**src/rtl/ifetch_pkg.sv**
```systemverilog
// Shared types and constants for the instruction-fetch prefetch stage.
package ifetch_pkg;

  // Native instruction/address width the fetch entry layout is built for.
  localparam int unsigned XLEN = 32;

  // Sequential fetch increment in bytes.
  localparam int unsigned PC_STEP = 4;

  // RUN issues requests and buffers responses; FLUSH drains stale responses.
  typedef enum logic [0:0] {
    RUN   = 1'b0,
    FLUSH = 1'b1
  } ifetch_state_t;

  // One buffered fetch result as seen by decode.
  typedef struct packed {
    logic [XLEN-1:0] instr;
    logic [XLEN-1:0] pc;
  } fetch_entry_t;

endpackage

```
**src/rtl/ifetch_prefetch_chk.sv**
```systemverilog
// Protocol checks for the fetch stage: buffer and tag queue never overflow,
// and no response arrives without an outstanding request.
module ifetch_prefetch_chk (
  input logic clk,
  input logic rst,
  input logic i_fifo_push,
  input logic i_fifo_pop,
  input logic i_fifo_full,
  input logic i_tag_push,
  input logic i_tag_pop,
  input logic i_tag_full,
  input logic i_tag_empty
);

  a_fifo_no_overflow: assert property (@(posedge clk) disable iff (rst)
    !(i_fifo_push && i_fifo_full && !i_fifo_pop));

  a_tag_no_overflow: assert property (@(posedge clk) disable iff (rst)
    !(i_tag_push && i_tag_full && !i_tag_pop));

  a_rsp_has_request: assert property (@(posedge clk) disable iff (rst)
    !(i_tag_pop && i_tag_empty));

endmodule

```
**src/rtl/ifetch_prefetch_sync_fifo.sv**
```systemverilog
// Small synchronous FIFO with flush, used for the request tag queue and the
// prefetch buffer. DEPTH must be a power of two so pointers wrap naturally.
// Push and pop may coincide at any occupancy, including full.
module sync_fifo #(
  parameter int unsigned WIDTH = 32,
  parameter int unsigned DEPTH = 4
) (
  input  logic                    clk,
  input  logic                    rst,
  input  logic                    i_push,
  input  logic                    i_pop,
  input  logic                    i_flush,
  input  logic [WIDTH-1:0]        i_wdata,
  output logic [WIDTH-1:0]        o_rdata,
  output logic                    o_full,
  output logic                    o_empty,
  output logic [$clog2(DEPTH):0]  o_count
);

  localparam int unsigned AW = $clog2(DEPTH);
  localparam logic [AW:0] FULL_CNT = (AW+1)'(DEPTH);

  logic [WIDTH-1:0] r_mem [DEPTH];
  logic [AW-1:0]    r_wr_ptr;
  logic [AW-1:0]    r_rd_ptr;
  logic [AW:0]      r_count;
  logic             w_do_push;
  logic             w_do_pop;

  assign o_empty   = (r_count == '0);
  assign o_full    = (r_count == FULL_CNT);
  assign o_count   = r_count;
  // An empty queue reads as zero so downstream sees clean outputs.
  assign o_rdata   = o_empty ? '0 : r_mem[r_rd_ptr];
  assign w_do_pop  = i_pop && !o_empty;
  assign w_do_push = i_push && (!o_full || w_do_pop);

  // Pointer and occupancy bookkeeping; flush empties the queue outright.
  always_ff @(posedge clk or posedge rst) begin
    if (rst) begin
      r_wr_ptr <= '0;
      r_rd_ptr <= '0;
      r_count  <= '0;
    end else if (i_flush) begin
      r_wr_ptr <= '0;
      r_rd_ptr <= '0;
      r_count  <= '0;
    end else begin
      if (w_do_push) r_wr_ptr <= r_wr_ptr + AW'(1);
      if (w_do_pop)  r_rd_ptr <= r_rd_ptr + AW'(1);
      case ({w_do_push, w_do_pop})
        2'b10:   r_count <= r_count + (AW+1)'(1);
        2'b01:   r_count <= r_count - (AW+1)'(1);
        default: r_count <= r_count;
      endcase
    end
  end

  // Storage array; unreset because reads of an empty queue are masked.
  always_ff @(posedge clk) begin
    if (w_do_push && !i_flush) r_mem[r_wr_ptr] <= i_wdata;
  end

endmodule

```
**src/rtl/ifetch_prefetch.sv**
```systemverilog
// Instruction fetch stage with prefetch buffer feeding the IF/ID register.
// Issues sequential PCs under a credit limit (buffered + outstanding <= DEPTH),
// pairs in-order responses with their PCs via a tag queue, and on a taken
// branch flushes the buffer and drops responses still in flight.
// Optional build macro IFETCH_BYPASS_EN: when the buffer is empty a response
// is presented to decode in the same cycle it arrives.
// WIDTH is expected to match ifetch_pkg::XLEN (fetch entry layout).
module ifetch_prefetch #(
  parameter int unsigned      WIDTH    = 32,
  parameter int unsigned      DEPTH    = 4,
  parameter logic [WIDTH-1:0] RESET_PC = 32'h0000_0000
) (
  input  logic             clk,
  input  logic             rst,
  input  logic             redirect_en,
  input  logic [WIDTH-1:0] redirect_pc,
  output logic             imem_req_valid,
  input  logic             imem_req_ready,
  output logic [WIDTH-1:0] imem_req_addr,
  input  logic             imem_rsp_valid,
  input  logic [WIDTH-1:0] imem_rsp_data,
  output logic             f2d_valid,
  input  logic             f2d_ready,
  output logic [WIDTH-1:0] f2d_instr,
  output logic [WIDTH-1:0] f2d_pc
);

  import ifetch_pkg::*;

  localparam int unsigned CW = $clog2(DEPTH) + 1;
  localparam int unsigned EW = $bits(fetch_entry_t);

  ifetch_state_t    r_state;
  ifetch_state_t    w_state_next;
  logic [WIDTH-1:0] r_fetch_pc;
  logic [WIDTH-1:0] w_pc_next;
  logic [CW-1:0]    r_drop_cnt;
  logic [CW-1:0]    w_drop_next;

  logic [CW-1:0]    w_fifo_count;
  logic [CW-1:0]    w_tag_count;
  logic [CW:0]      w_in_use;
  logic             w_credit_ok;
  logic             w_accept;
  logic             w_rsp_keep;
  logic [CW-1:0]    w_redirect_drop;
  logic [WIDTH-1:0] w_redirect_aligned;

  logic             w_fifo_push;
  logic             w_fifo_pop;
  logic             w_fifo_full;
  logic             w_fifo_empty;
  logic [EW-1:0]    w_fifo_rdata;
  logic             w_tag_full;
  logic             w_tag_empty;
  logic [WIDTH-1:0] w_tag_pc;
  logic             w_bypass;

  fetch_entry_t     w_push_entry;
  fetch_entry_t     w_head_entry;
  fetch_entry_t     w_out_entry;
  logic             w_out_valid;

  // Credit rule: never have more requests in flight than buffer space.
  assign w_in_use    = {1'b0, w_fifo_count} + {1'b0, w_tag_count};
  assign w_credit_ok = (w_in_use < (CW+1)'(DEPTH));

  assign imem_req_valid = !rst && (r_state == RUN) && w_credit_ok;
  assign imem_req_addr  = r_fetch_pc;
  assign w_accept       = imem_req_valid && imem_req_ready;
  assign w_rsp_keep     = imem_rsp_valid && (r_state == RUN);

  // Every response still owed after a redirect belongs to the old stream,
  // including a request accepted on the redirect edge itself.
  assign w_redirect_drop    = w_tag_count + CW'(w_accept) - CW'(imem_rsp_valid);
  assign w_redirect_aligned = redirect_pc & {{(WIDTH-2){1'b1}}, 2'b00};

`ifdef IFETCH_BYPASS_EN
  assign w_bypass = w_fifo_empty && (r_state == RUN) && imem_rsp_valid;
`else
  assign w_bypass = 1'b0;
`endif

  // A bypassed response taken by decode this cycle never enters the buffer.
  assign w_fifo_push  = w_rsp_keep && !(w_bypass && f2d_ready);
  assign w_fifo_pop   = f2d_ready && !w_fifo_empty;
  assign w_head_entry = fetch_entry_t'(w_fifo_rdata);

  // Assemble the buffer entry from the response and its matching tag.
  always_comb begin
    w_push_entry       = '0;
    w_push_entry.instr = imem_rsp_data;
    w_push_entry.pc    = w_tag_pc;
  end

  // Present either the buffered head or, with bypass, the live response.
  always_comb begin
    w_out_entry = w_head_entry;
    w_out_valid = !w_fifo_empty;
`ifdef IFETCH_BYPASS_EN
    if (w_bypass) begin
      w_out_entry = w_push_entry;
      w_out_valid = 1'b1;
    end else begin
      w_out_entry = w_head_entry;
      w_out_valid = !w_fifo_empty;
    end
`endif
  end

  assign f2d_valid = w_out_valid;
  assign f2d_instr = w_out_entry.instr;
  assign f2d_pc    = w_out_entry.pc;

  // PCs of accepted requests, consumed one per response in order.
  sync_fifo #(
    .WIDTH (WIDTH),
    .DEPTH (DEPTH)
  ) u_tag_q (
    .clk     (clk),
    .rst     (rst),
    .i_push  (w_accept),
    .i_pop   (imem_rsp_valid),
    .i_flush (1'b0),
    .i_wdata (r_fetch_pc),
    .o_rdata (w_tag_pc),
    .o_full  (w_tag_full),
    .o_empty (w_tag_empty),
    .o_count (w_tag_count)
  );

  // Prefetch buffer of {instr, pc} pairs; cleared on redirect.
  sync_fifo #(
    .WIDTH (EW),
    .DEPTH (DEPTH)
  ) u_fetch_q (
    .clk     (clk),
    .rst     (rst),
    .i_push  (w_fifo_push),
    .i_pop   (w_fifo_pop),
    .i_flush (redirect_en),
    .i_wdata (w_push_entry),
    .o_rdata (w_fifo_rdata),
    .o_full  (w_fifo_full),
    .o_empty (w_fifo_empty),
    .o_count (w_fifo_count)
  );

  ifetch_prefetch_chk u_chk (
    .clk         (clk),
    .rst         (rst),
    .i_fifo_push (w_fifo_push),
    .i_fifo_pop  (w_fifo_pop),
    .i_fifo_full (w_fifo_full),
    .i_tag_push  (w_accept),
    .i_tag_pop   (imem_rsp_valid),
    .i_tag_full  (w_tag_full),
    .i_tag_empty (w_tag_empty)
  );

  // Next fetch PC, drop count and RUN/FLUSH transitions.
  always_comb begin
    w_state_next = r_state;
    w_drop_next  = r_drop_cnt;
    w_pc_next    = r_fetch_pc;
    if (redirect_en) begin
      w_pc_next    = w_redirect_aligned;
      w_drop_next  = w_redirect_drop;
      w_state_next = (w_redirect_drop != '0) ? FLUSH : RUN;
    end else begin
      if (w_accept) begin
        w_pc_next = r_fetch_pc + WIDTH'(PC_STEP);
      end else begin
        w_pc_next = r_fetch_pc;
      end
      case (r_state)
        RUN: begin
          w_state_next = RUN;
        end
        FLUSH: begin
          if (r_drop_cnt == '0) begin
            w_state_next = RUN;
          end else if (imem_rsp_valid) begin
            w_drop_next  = r_drop_cnt - CW'(1);
            w_state_next = (r_drop_cnt == CW'(1)) ? RUN : FLUSH;
          end else begin
            w_state_next = FLUSH;
          end
        end
        default: begin
          w_state_next = RUN;
        end
      endcase
    end
  end

  // State, fetch PC and drop count registers.
  always_ff @(posedge clk or posedge rst) begin
    if (rst) begin
      r_state    <= RUN;
      r_fetch_pc <= RESET_PC;
      r_drop_cnt <= '0;
    end else begin
      r_state    <= w_state_next;
      r_fetch_pc <= w_pc_next;
      r_drop_cnt <= w_drop_next;
    end
  end

endmodule

```
**config.mk**
```make
export PLATFORM = ihp-sg13g2
export DESIGN_NAME = ifetch_prefetch
export DESIGN_NICKNAME = d
export VERILOG_FILES = /design/src/rtl/ifetch_pkg.sv /design/src/rtl/ifetch_prefetch_chk.sv /design/src/rtl/ifetch_prefetch_sync_fifo.sv /design/src/rtl/ifetch_prefetch.sv
export SDC_FILE = /design/constraint.sdc
export NUM_CORES = 1
export LEC_CHECK = 0
export ABC_CLOCK_PERIOD_IN_PS = 1900
export BUFFER_PORTS_ARGS = -buffer_cell sg13g2_buf_4
export CELL_PAD_IN_SITES_DETAIL_PLACEMENT = 0
export CELL_PAD_IN_SITES_GLOBAL_PLACEMENT = 1
export CORE_ASPECT_RATIO = 1.4
export CORE_UTILIZATION = 41
export CTS_CLUSTER_DIAMETER = 30
export DETAILED_ROUTE_END_ITERATION = 10
export PLACE_DENSITY_LB_ADDON = 0.2
export SLEW_MARGIN = 20
export SYNTH_ARGS = -nofsm -noshare
export SYNTH_HDL_FRONTEND = slang
export SYNTH_SLANG_ARGS = --single-unit
```
**constraint.sdc**
```tcl
create_clock -name clk -period 1.9 [get_ports clk]
set_clock_uncertainty 0.15 [all_clocks]
set_input_delay 0.095 -clock clk [delete_from_list [all_inputs] [get_ports clk]]
set_output_delay 0.095 -clock clk [all_outputs]
set_load 0.02 [all_outputs]
```
==> summary.md, run 1 <==
| Metric | Value |
|---|---|
| PortBufs | 161 |
| Final nets | 2,389 |
| Post-route antenna net violation count | 0 |
| PwrDens | 782 mW/mm² |
| Reg area | 0.0204 mm² |
| Distinct cell type count after synthesis | 42 |
| Number of global-route vias before repair | 14,500 |
| Crit Path Category | reg -> reg |
| VDD IR max | 14,300 µV |
| Dpl cells | 2,126 |
| Sequential fraction of the synthesis area | 0.563 |
| Post-Syn Area | 0.0362 mm² |
| Tap Cells | 0 |
| Max FO, Critical Path | 8 |
| Final instance area | 0.0489 mm² |
| Critical Path AT | 1.81 ns |
| Num CTS Buffers | ~120 |
| Die Footprint | 0.111 mm² |
| Wl on Metal2 | 35,500 µm |
| Die H | about 390 µm |
| Post-Layout Cell Count | 2,406 |
| Final Setup Violations | 0 |
| Startpoint type of the worst setup path | flip-flop |
| Final setup TNS | 0 ns |
| Post-synth top cells | 416 x dfrbpq_1, 255 x mux2_1, 199 x nand2_1 |
| Routed wl Metal3 | around 28,000 µm |
| Num Clock Sinks | 416 |
| Max stage delay cell, worst path | and3_2 |
| Syn. warnings | 1 |
| Worst Setup End Kind | flip-flop |
| Root buf cell | buf_16 |
| Starting density of the core | 0.416 |
| Initial DRT Pass Iterations | 4 |
| Avg Vias per Cell | 5.49 |
| Worst-path clk slew | ~0.02 ns |
| Cells after Synth | 1,555 |
| Iter 0 DRT Violations | 461 |
| Avg Inst Size Synth | 23.3 µm² |
| Via count | 13,200 |
| Largest net degree at the start of global routing | 17 |
| Critical Path, Cell by Cell | nor4_2, nand2_1, nor2_1, and3_2, buf_2, mux2_1 |
| H-tree depth | 4 |
| Die Wd | 286 µm |
| Slew Limit Fails | 0 |
| CTS tree | done |
| Synth area leader | dfrbpq_1 |
| Layout cell share with drive strength beyond 1 | 0.175 |
| Leak pwr | 2810 nW |
| Max-fanout violation count | 1 |
| Drt total wl | 64,300 µm |
| Fmax achieved | 570 MHz |
| Initial antenna violation count | 0 |
| Worst-Margin Slew | 0.375 ns |
| Routed wl Metal4 | 381 µm |
| Share of the synthesized area in the top cell type | 0.563 |
| Worst Path Required | 1.95 ns |
| Yosys reg bits | 416 |
| Rel. slew slack | 0.850 |
| Top_reg_cell synth | dfrbpq_1 |
| Clock latency on the worst-skew pair | 0.33 ns |
| Maxcap violations | 0 |
| Worst min path class | reg -> reg |
| Residual DRC count | 0 |
| Outcome | complete, but fails checks |
| Failing checks | fanout limit |
| RSZ-0062 raised after global routing | no |
| Tmin final | 1.75 ns |
| Post-detail-place hpwl | 48,000 µm |
| Top cells by area, synth | dfrbpq_1 56%, mux2_1 13%, mux4_1 9.7%, nand2_1 4.0%, o21ai_1 3.8% |
| Ant. Diodes | 0 |
| Fin crit share | 0.923 |
| Kind of cell adding the most delay to the critical path | simple AND/OR/NAND/NOR gates |
| CTS max path bufs | 3 |
| # IOs | 168 |
| Placer Congestion | 0.514 |
| Setup bufs post-CTS | 0 |
| Synthesis-to-layout area growth | 35.1% |
| Slowest stage delay, CP | approximately 0.27 ns |
| Avg WL per Cell | 26.7 µm |
| Buffers & Inverters on Critical Path | 1 |
| Placed inst area | a little over 0.04 mm² |
| Gr usage total | 0.0764 |
| Global-route wire length before repair | approximately 100,000 µm |
| Most frequent cell after synthesis | dfrbpq_1 |
| Remaining Overflow, GRT | 0 |
| Core outline area | 0.0871 mm² |
| Hold Fails Final Rpt | 0 |
| Std-Cell Rows | 92 |
| Fill cells | 4,414 |
| Multi-input logic area | 0.0136 mm² |
-- cells in the final DEF (no fill, tap or decap), drive strengths merged, types with 23 or more instances in the layout --
master and instances:
nand2 200, tiehi 368, nor2b 69, nand4 23, mux2 256, buf 521
dlygate4sd3 68, nor2 25, dfrbpq 416, o21ai 153, mux4 92, inv 78
-- worst paths after layout --
path | endpoint | cells past startpoint | start | slack [ns]
worst min register to register | u_fetch_q.r_mem[0][14]$_DFFE_PP_ | 2 | u_fetch_q.r_mem[0][14]$_DFFE_PP_ | 0.13
worst max register to register | u_tag_q.r_mem[2][29]$_DFFE_PP_ | 6 | u_fetch_q.o_count[2]$_DFFE_PP0P_ | 0.15
worst min-delay path | u_fetch_q.r_mem[0][14]$_DFFE_PP_ | 2 | u_fetch_q.r_mem[0][14]$_DFFE_PP_ | 0.13
worst max-delay path | u_tag_q.r_mem[2][29]$_DFFE_PP_ | 6 | u_fetch_q.o_count[2]$_DFFE_PP0P_ | 0.15
min in group asynchronous | imem_req_addr[15]$_DFFE_PP0P_ | 3 | rst | 0.28
max in group asynchronous | imem_req_addr[9]$_DFFE_PP0P_ | 5 | rst | 0.77
-- tightest hold or removal path: cells and delay by family, from the launching register on --
kind / cells / cell delay [ns]
flip-flops: 1 / 0.17
AND/OR/NAND/NOR: 1 / 0.04
AO/OA/AOI/OAI: 1 / 0.04
-- sequential cells by signal, summed over array words and instances (netlist names) --
name and cells:
u_fetch_q.o_count 3, r_drop_cnt 3, u_fetch_q.r_wr_ptr 2, u_fetch_q.r_rd_ptr 2
u_tag_q.r_mem 120, u_fetch_q.r_mem 248, r_state 1, u_tag_q.o_count 3
u_tag_q.r_wr_ptr 2, imem_req_addr 30, u_tag_q.r_rd_ptr 2
-- per-stage QoR --
step                       util  hold WS [ns]  worst slack [ns]  power [mW]
after floorplan               -        0.0444             0.378        21.7
after global placement    0.469         0.113             0.200        23.2
after detailed placement  0.469         0.112             0.134        23.4
after CTS                 0.561         0.108           0.00426        38.5
after global routing      0.562         0.125          0.000309        39.6
final                     0.562         0.129             0.145        38.3
-- repair_timing --
action	in CTS	in global routing
endpoints found under the hold margin	173	0
hold buffers	68	0
endpoints found under the setup margin	9	27
resized for setup	3	7
pin swaps	0	0
-- cell type report --
class,instances,share of cell area
Clock buffer,155,0.133
Tie cell,372,0.0552
Multi-Input combinational cell,951,0.277
Clock inverter,57,0.00860
Sequential cell,416,0.416
Timing Repair Buffer,434,0.107
Inverter,21,0.00252
-- routing by layer --
layer | part of all wire | up-vias | global-route usage
Metal5 | 0.00022 | - | 0
Metal4 | 0.0059 | 2 | 0
Metal3 | 0.44 | 86 | 0.124
Metal2 | 0.55 | 5931 | 0.187
Metal1 | - | 7179 | -
-- cell families after synthesis --
group           share of synthesized area
buf+inv                            0.0622
flops                               0.563
simple gates                       0.0926
compound gates                     0.0466
other cells                      0.000401
xor+xnor                           0.0104
mux                                 0.225
-- where the power goes --
part,total [mW],switching [mW],internal (mW)
clock,14.9,3.91,11.0
sequential,17.1,1.10,16.0
combinational,6.19,2.47,3.71
No activity file was read; power rests on OpenSTA's default activity.
==> run 2: changes to the inputs <==
--- a/config.mk
+++ b/config.mk
@@ -10,6 +10,7 @@
 export CELL_PAD_IN_SITES_DETAIL_PLACEMENT = 0
 export CELL_PAD_IN_SITES_GLOBAL_PLACEMENT = 1
 export CORE_ASPECT_RATIO = 1.4
+export CORE_MARGIN = 30
 export CORE_UTILIZATION = 41
 export CTS_CLUSTER_DIAMETER = 30
 export DETAILED_ROUTE_END_ITERATION = 10
==> summary.md, run 2 (synthesis gave the netlist of run 1 again) <==
| Metric | Value |
|---|---|
| Final setup TNS | 0 ns (unchanged) |
| Maxcap violations | 0 (unchanged) |
| Rel. slew slack | 0.851 (was 0.850) |
| PortBufs | 161 (unchanged) |
| Gr usage total | 0.0676 (was 0.0764) |
| Avg WL per Cell | 27.6 µm (was 26.7 µm) |
| Min-Delay Endpoint | u_fetch_q.r_mem[2][31]$_DFFE_PP_ (was u_fetch_q.r_mem[0][14]$_DFFE_PP_) |
| Die Wd | 311 µm (was 286 µm) |
| Worst r2r dst | u_tag_q.r_mem[0][24]$_DFFE_PP_ (was u_tag_q.r_mem[2][29]$_DFFE_PP_) |
| Setup bufs post-CTS | 0 (unchanged) |
| Largest net degree at the start of global routing | 17 (unchanged) |
| Tap Cells | 0 (unchanged) |
| Min-delay src | u_fetch_q.r_mem[2][31]$_DFFE_PP_ (was u_fetch_q.r_mem[0][14]$_DFFE_PP_) |
| CTS max path bufs | 3 (unchanged) |
| Worst reg-to-reg path cell count | 7 (was 6) |
| Avg Vias per Cell | 5.50 (was 5.49) |
| Post-route antenna net violation count | 0 (unchanged) |
| Fin crit share | 0.916 (was 0.923) |
| Worst Setup End Kind | output pin (was flip-flop) |
| Slew Limit Fails | 0 (unchanged) |
| Core outline area | 0.0871 mm² (unchanged) |
| Initial antenna violation count | 0 (unchanged) |
| Failing checks | fanout limit (unchanged) |
| Max FFs per register | 248 (unchanged) |
| Global-route wire length before repair | 103,000 µm (was 101,000 µm) |
| Critical Path AT | 1.50 ns (was 1.81 ns) |
| Via count | 13,200 (about the same) |
| Routed wl Metal4 | 249 µm (was 381 µm) |
| Clock latency on the worst-skew pair | 0.33 ns (about the same) |
| Root buf cell | buf_16 (unchanged) |
| Multi-input logic area | 0.0136 mm² (unchanged) |
| Wl on Metal2 | 35,600 µm (was 35,500 µm) |
| Fill cells | 4,427 (was 4,414) |
| Kind of cell adding the most delay to the critical path | buffers and inverters (was simple AND/OR/NAND/NOR gates) |
| Worst reg2reg path startpoint | u_fetch_q.o_count[2]$_DFFE_PP0P_ (unchanged) |
| VDD IR max | 36,700 µV (was 14,300 µV) |
| Post-Layout Cell Count | 2,408 (was 2,406) |
| Worst-Margin Slew | 0.373 ns (was 0.375 ns) |
| Initial DRT Pass Iterations | 4 (unchanged) |
| Remaining Overflow, GRT | 0 (unchanged) |
| CTS tree | done (unchanged) |
| Final nets | 2,388 (was 2,389) |
| Worst-path clk slew | 0.02 ns (about the same) |
| Starting density of the core | 0.416 (unchanged) |
| DR top layer | Metal4 (was Metal5) |
| Dpl cells | 2,125 (was 2,126) |
| Post-detail-place hpwl | 50,200 µm (was 48,000 µm) |
| Startpoint type of the worst setup path | flip-flop (unchanged) |
| Final Setup Violations | 0 (unchanged) |
| Worst Hold Path Cells | 2 (unchanged) |
| Slowest stage delay, CP | 0.29 ns (was 0.27 ns) |
| Number of global-route vias before repair | 14,900 (was 14,500) |
| Die H | 412 µm (was 387 µm) |
| Cell mode on critical path | buf_4 |
| Layout cell share with drive strength beyond 1 | 0.179 (was 0.175) |
| Synthesis-to-layout area growth | 35.4% (was 35.1%) |
| Reg-to-reg slack, setup | 0.18 ns (was 0.15 ns) |
| Num Clock Sinks | 416 (unchanged) |
| Die Footprint | 0.128 mm² (was 0.111 mm²) |
| Drt total wl | 66,400 µm (was 64,300 µm) |
| Placer Congestion | 0.523 (was 0.514) |
| Worst min path class | reg -> reg (unchanged) |
| Ant. Diodes | 0 (unchanged) |
| Final design utilization | 0.563 (was 0.562) |
| Most frequent cells in the layout | 416 x dfrbpq_1, 368 x tiehi, 255 x mux2_1 (was 414 x dfrbpq_1, 368 x tiehi, 255 x mux2_1) |
| Residual DRC count | 0 (unchanged) |
| Most common library cell in the layout ignoring fill and taps | dfrbpq_1 (unchanged) |
| Max FO, Critical Path | 8 (unchanged) |
| Tmin final | 1.74 ns (was 1.75 ns) |
| Buffers & Inverters on Critical Path | 4 (was 1) |
| PwrDens | 782 mW/mm² (about the same) |
| Leak pwr | 2810 nW (about the same) |
| Max-fanout violation count | 1 (unchanged) |
| Iter 0 DRT Violations | 425 (was 461) |
| Std-Cell Rows | 92 (unchanged) |
| Worst Path Required | 1.65 ns (was 1.95 ns) |
| Num CTS Buffers | 122 (was 123) |
| Hold Fails Final Rpt | 0 (unchanged) |
| Outcome | complete, but fails checks (unchanged) |
| Critical Path, Cell by Cell | buf_8, buf_4, buf_2, mux4_1, nor2b_1, buf_4 (was nor4_2, nand2_1, nor2_1, and3_2, buf_2, mux2_1) |
| Crit Path Category | reg -> out (was reg -> reg) |
| Reg area | 0.0204 mm² (about the same) |
| H-tree depth | 4 (unchanged) |
| # IOs | 168 (unchanged) |
| Largest Register | u_fetch_q.r_mem (unchanged) |
| Routed wl Metal3 | 30,600 µm (was 28,400 µm) |
| RSZ-0062 raised after global routing | no (unchanged) |
| Max stage delay cell, worst path | mux4_1 (was and3_2) |
| Fmax achieved | 574 MHz (was 570 MHz) |
| Final instance area | 0.0490 mm² (was 0.0489 mm²) |
| Placed inst area | 0.0409 mm² (about the same) |
==> run 2: worst max path at each step <==
stage / to / slack (ns) / cells after the start / from
6_report: f2d_instr[20] / 0.16 / 6 / u_fetch_q.r_rd_ptr[0]$_DFFE_PP0P_
4_1_cts: f2d_instr[16] / 0.03 / 5 / u_fetch_q.r_rd_ptr[0]$_DFFE_PP0P_
5_1_grt: f2d_instr[20] / 0.02 / 6 / u_fetch_q.r_rd_ptr[0]$_DFFE_PP0P_
3_5_place_dp: u_fetch_q.r_mem[1][62]$_DFFE_PP_ / 0.16 / 6 / r_state$_DFF_PP0_
3_3_place_gp: u_fetch_q.r_mem[2][59]$_DFFE_PP_ / 0.22 / 6 / r_state$_DFF_PP0_
2_1_floorplan: imem_req_addr[22]$_DFFE_PP0P_ / 0.38 / 7 / imem_req_addr[7]$_DFFE_PP0P_
==> run 2: tightest hold or removal path, stage by stage (launching register included) <==
cell and delay [ns]:
dfrbpq_1 0.17, nand2_1 0.04, o21ai_1 0.04
==> run 2: metrics by stage <==
| step | power [mW] | setup WS, ns | hold WS, ns |
|---|---|---|---|
| after floorplan | 21.7 | 0.378 | 0.0444 |
| after global placement | 23.2 | 0.215 | 0.111 |
| after detailed placement | 23.4 | 0.159 | 0.113 |
| after CTS | 38.6 | 0.0265 | 0.0994 |
| after global routing | 39.8 | 0.0203 | 0.0891 |
| final | 38.3 | 0.159 | 0.129 |
==> run 2: where the power goes <==
group	total, mW	switching, mW	internal, mW
combinational	6.23	2.51	3.72
sequential	17.1	1.06	16.0
clock	15.0	3.93	11.1
total	38.3	7.51	30.8
==> run 2: area by class of cell <==
type | count | area share
tie | 372 | 0.0551
clock buffer | 155 | 0.133
multi-input combinational | 951 | 0.277
sequential | 416 | 0.416
inverter | 21 | 0.00252
timing repair buffer | 434 | 0.108
clock inverter | 59 | 0.00866
==> run 2: per-layer routing <==
layer	up-vias	global-route usage
Metal5	-	0
Metal4	0	0
Metal3	48	0.114
Metal2	6004	0.161
Metal1	7195	-
==> run 2: what timing repair did <==
item / in CTS / in global routing
resized for setup: 0 / 7
hold buffers: 69 / 0
endpoints found under the setup margin: 0 / 33
hold endpoints to repair: 174 / 0
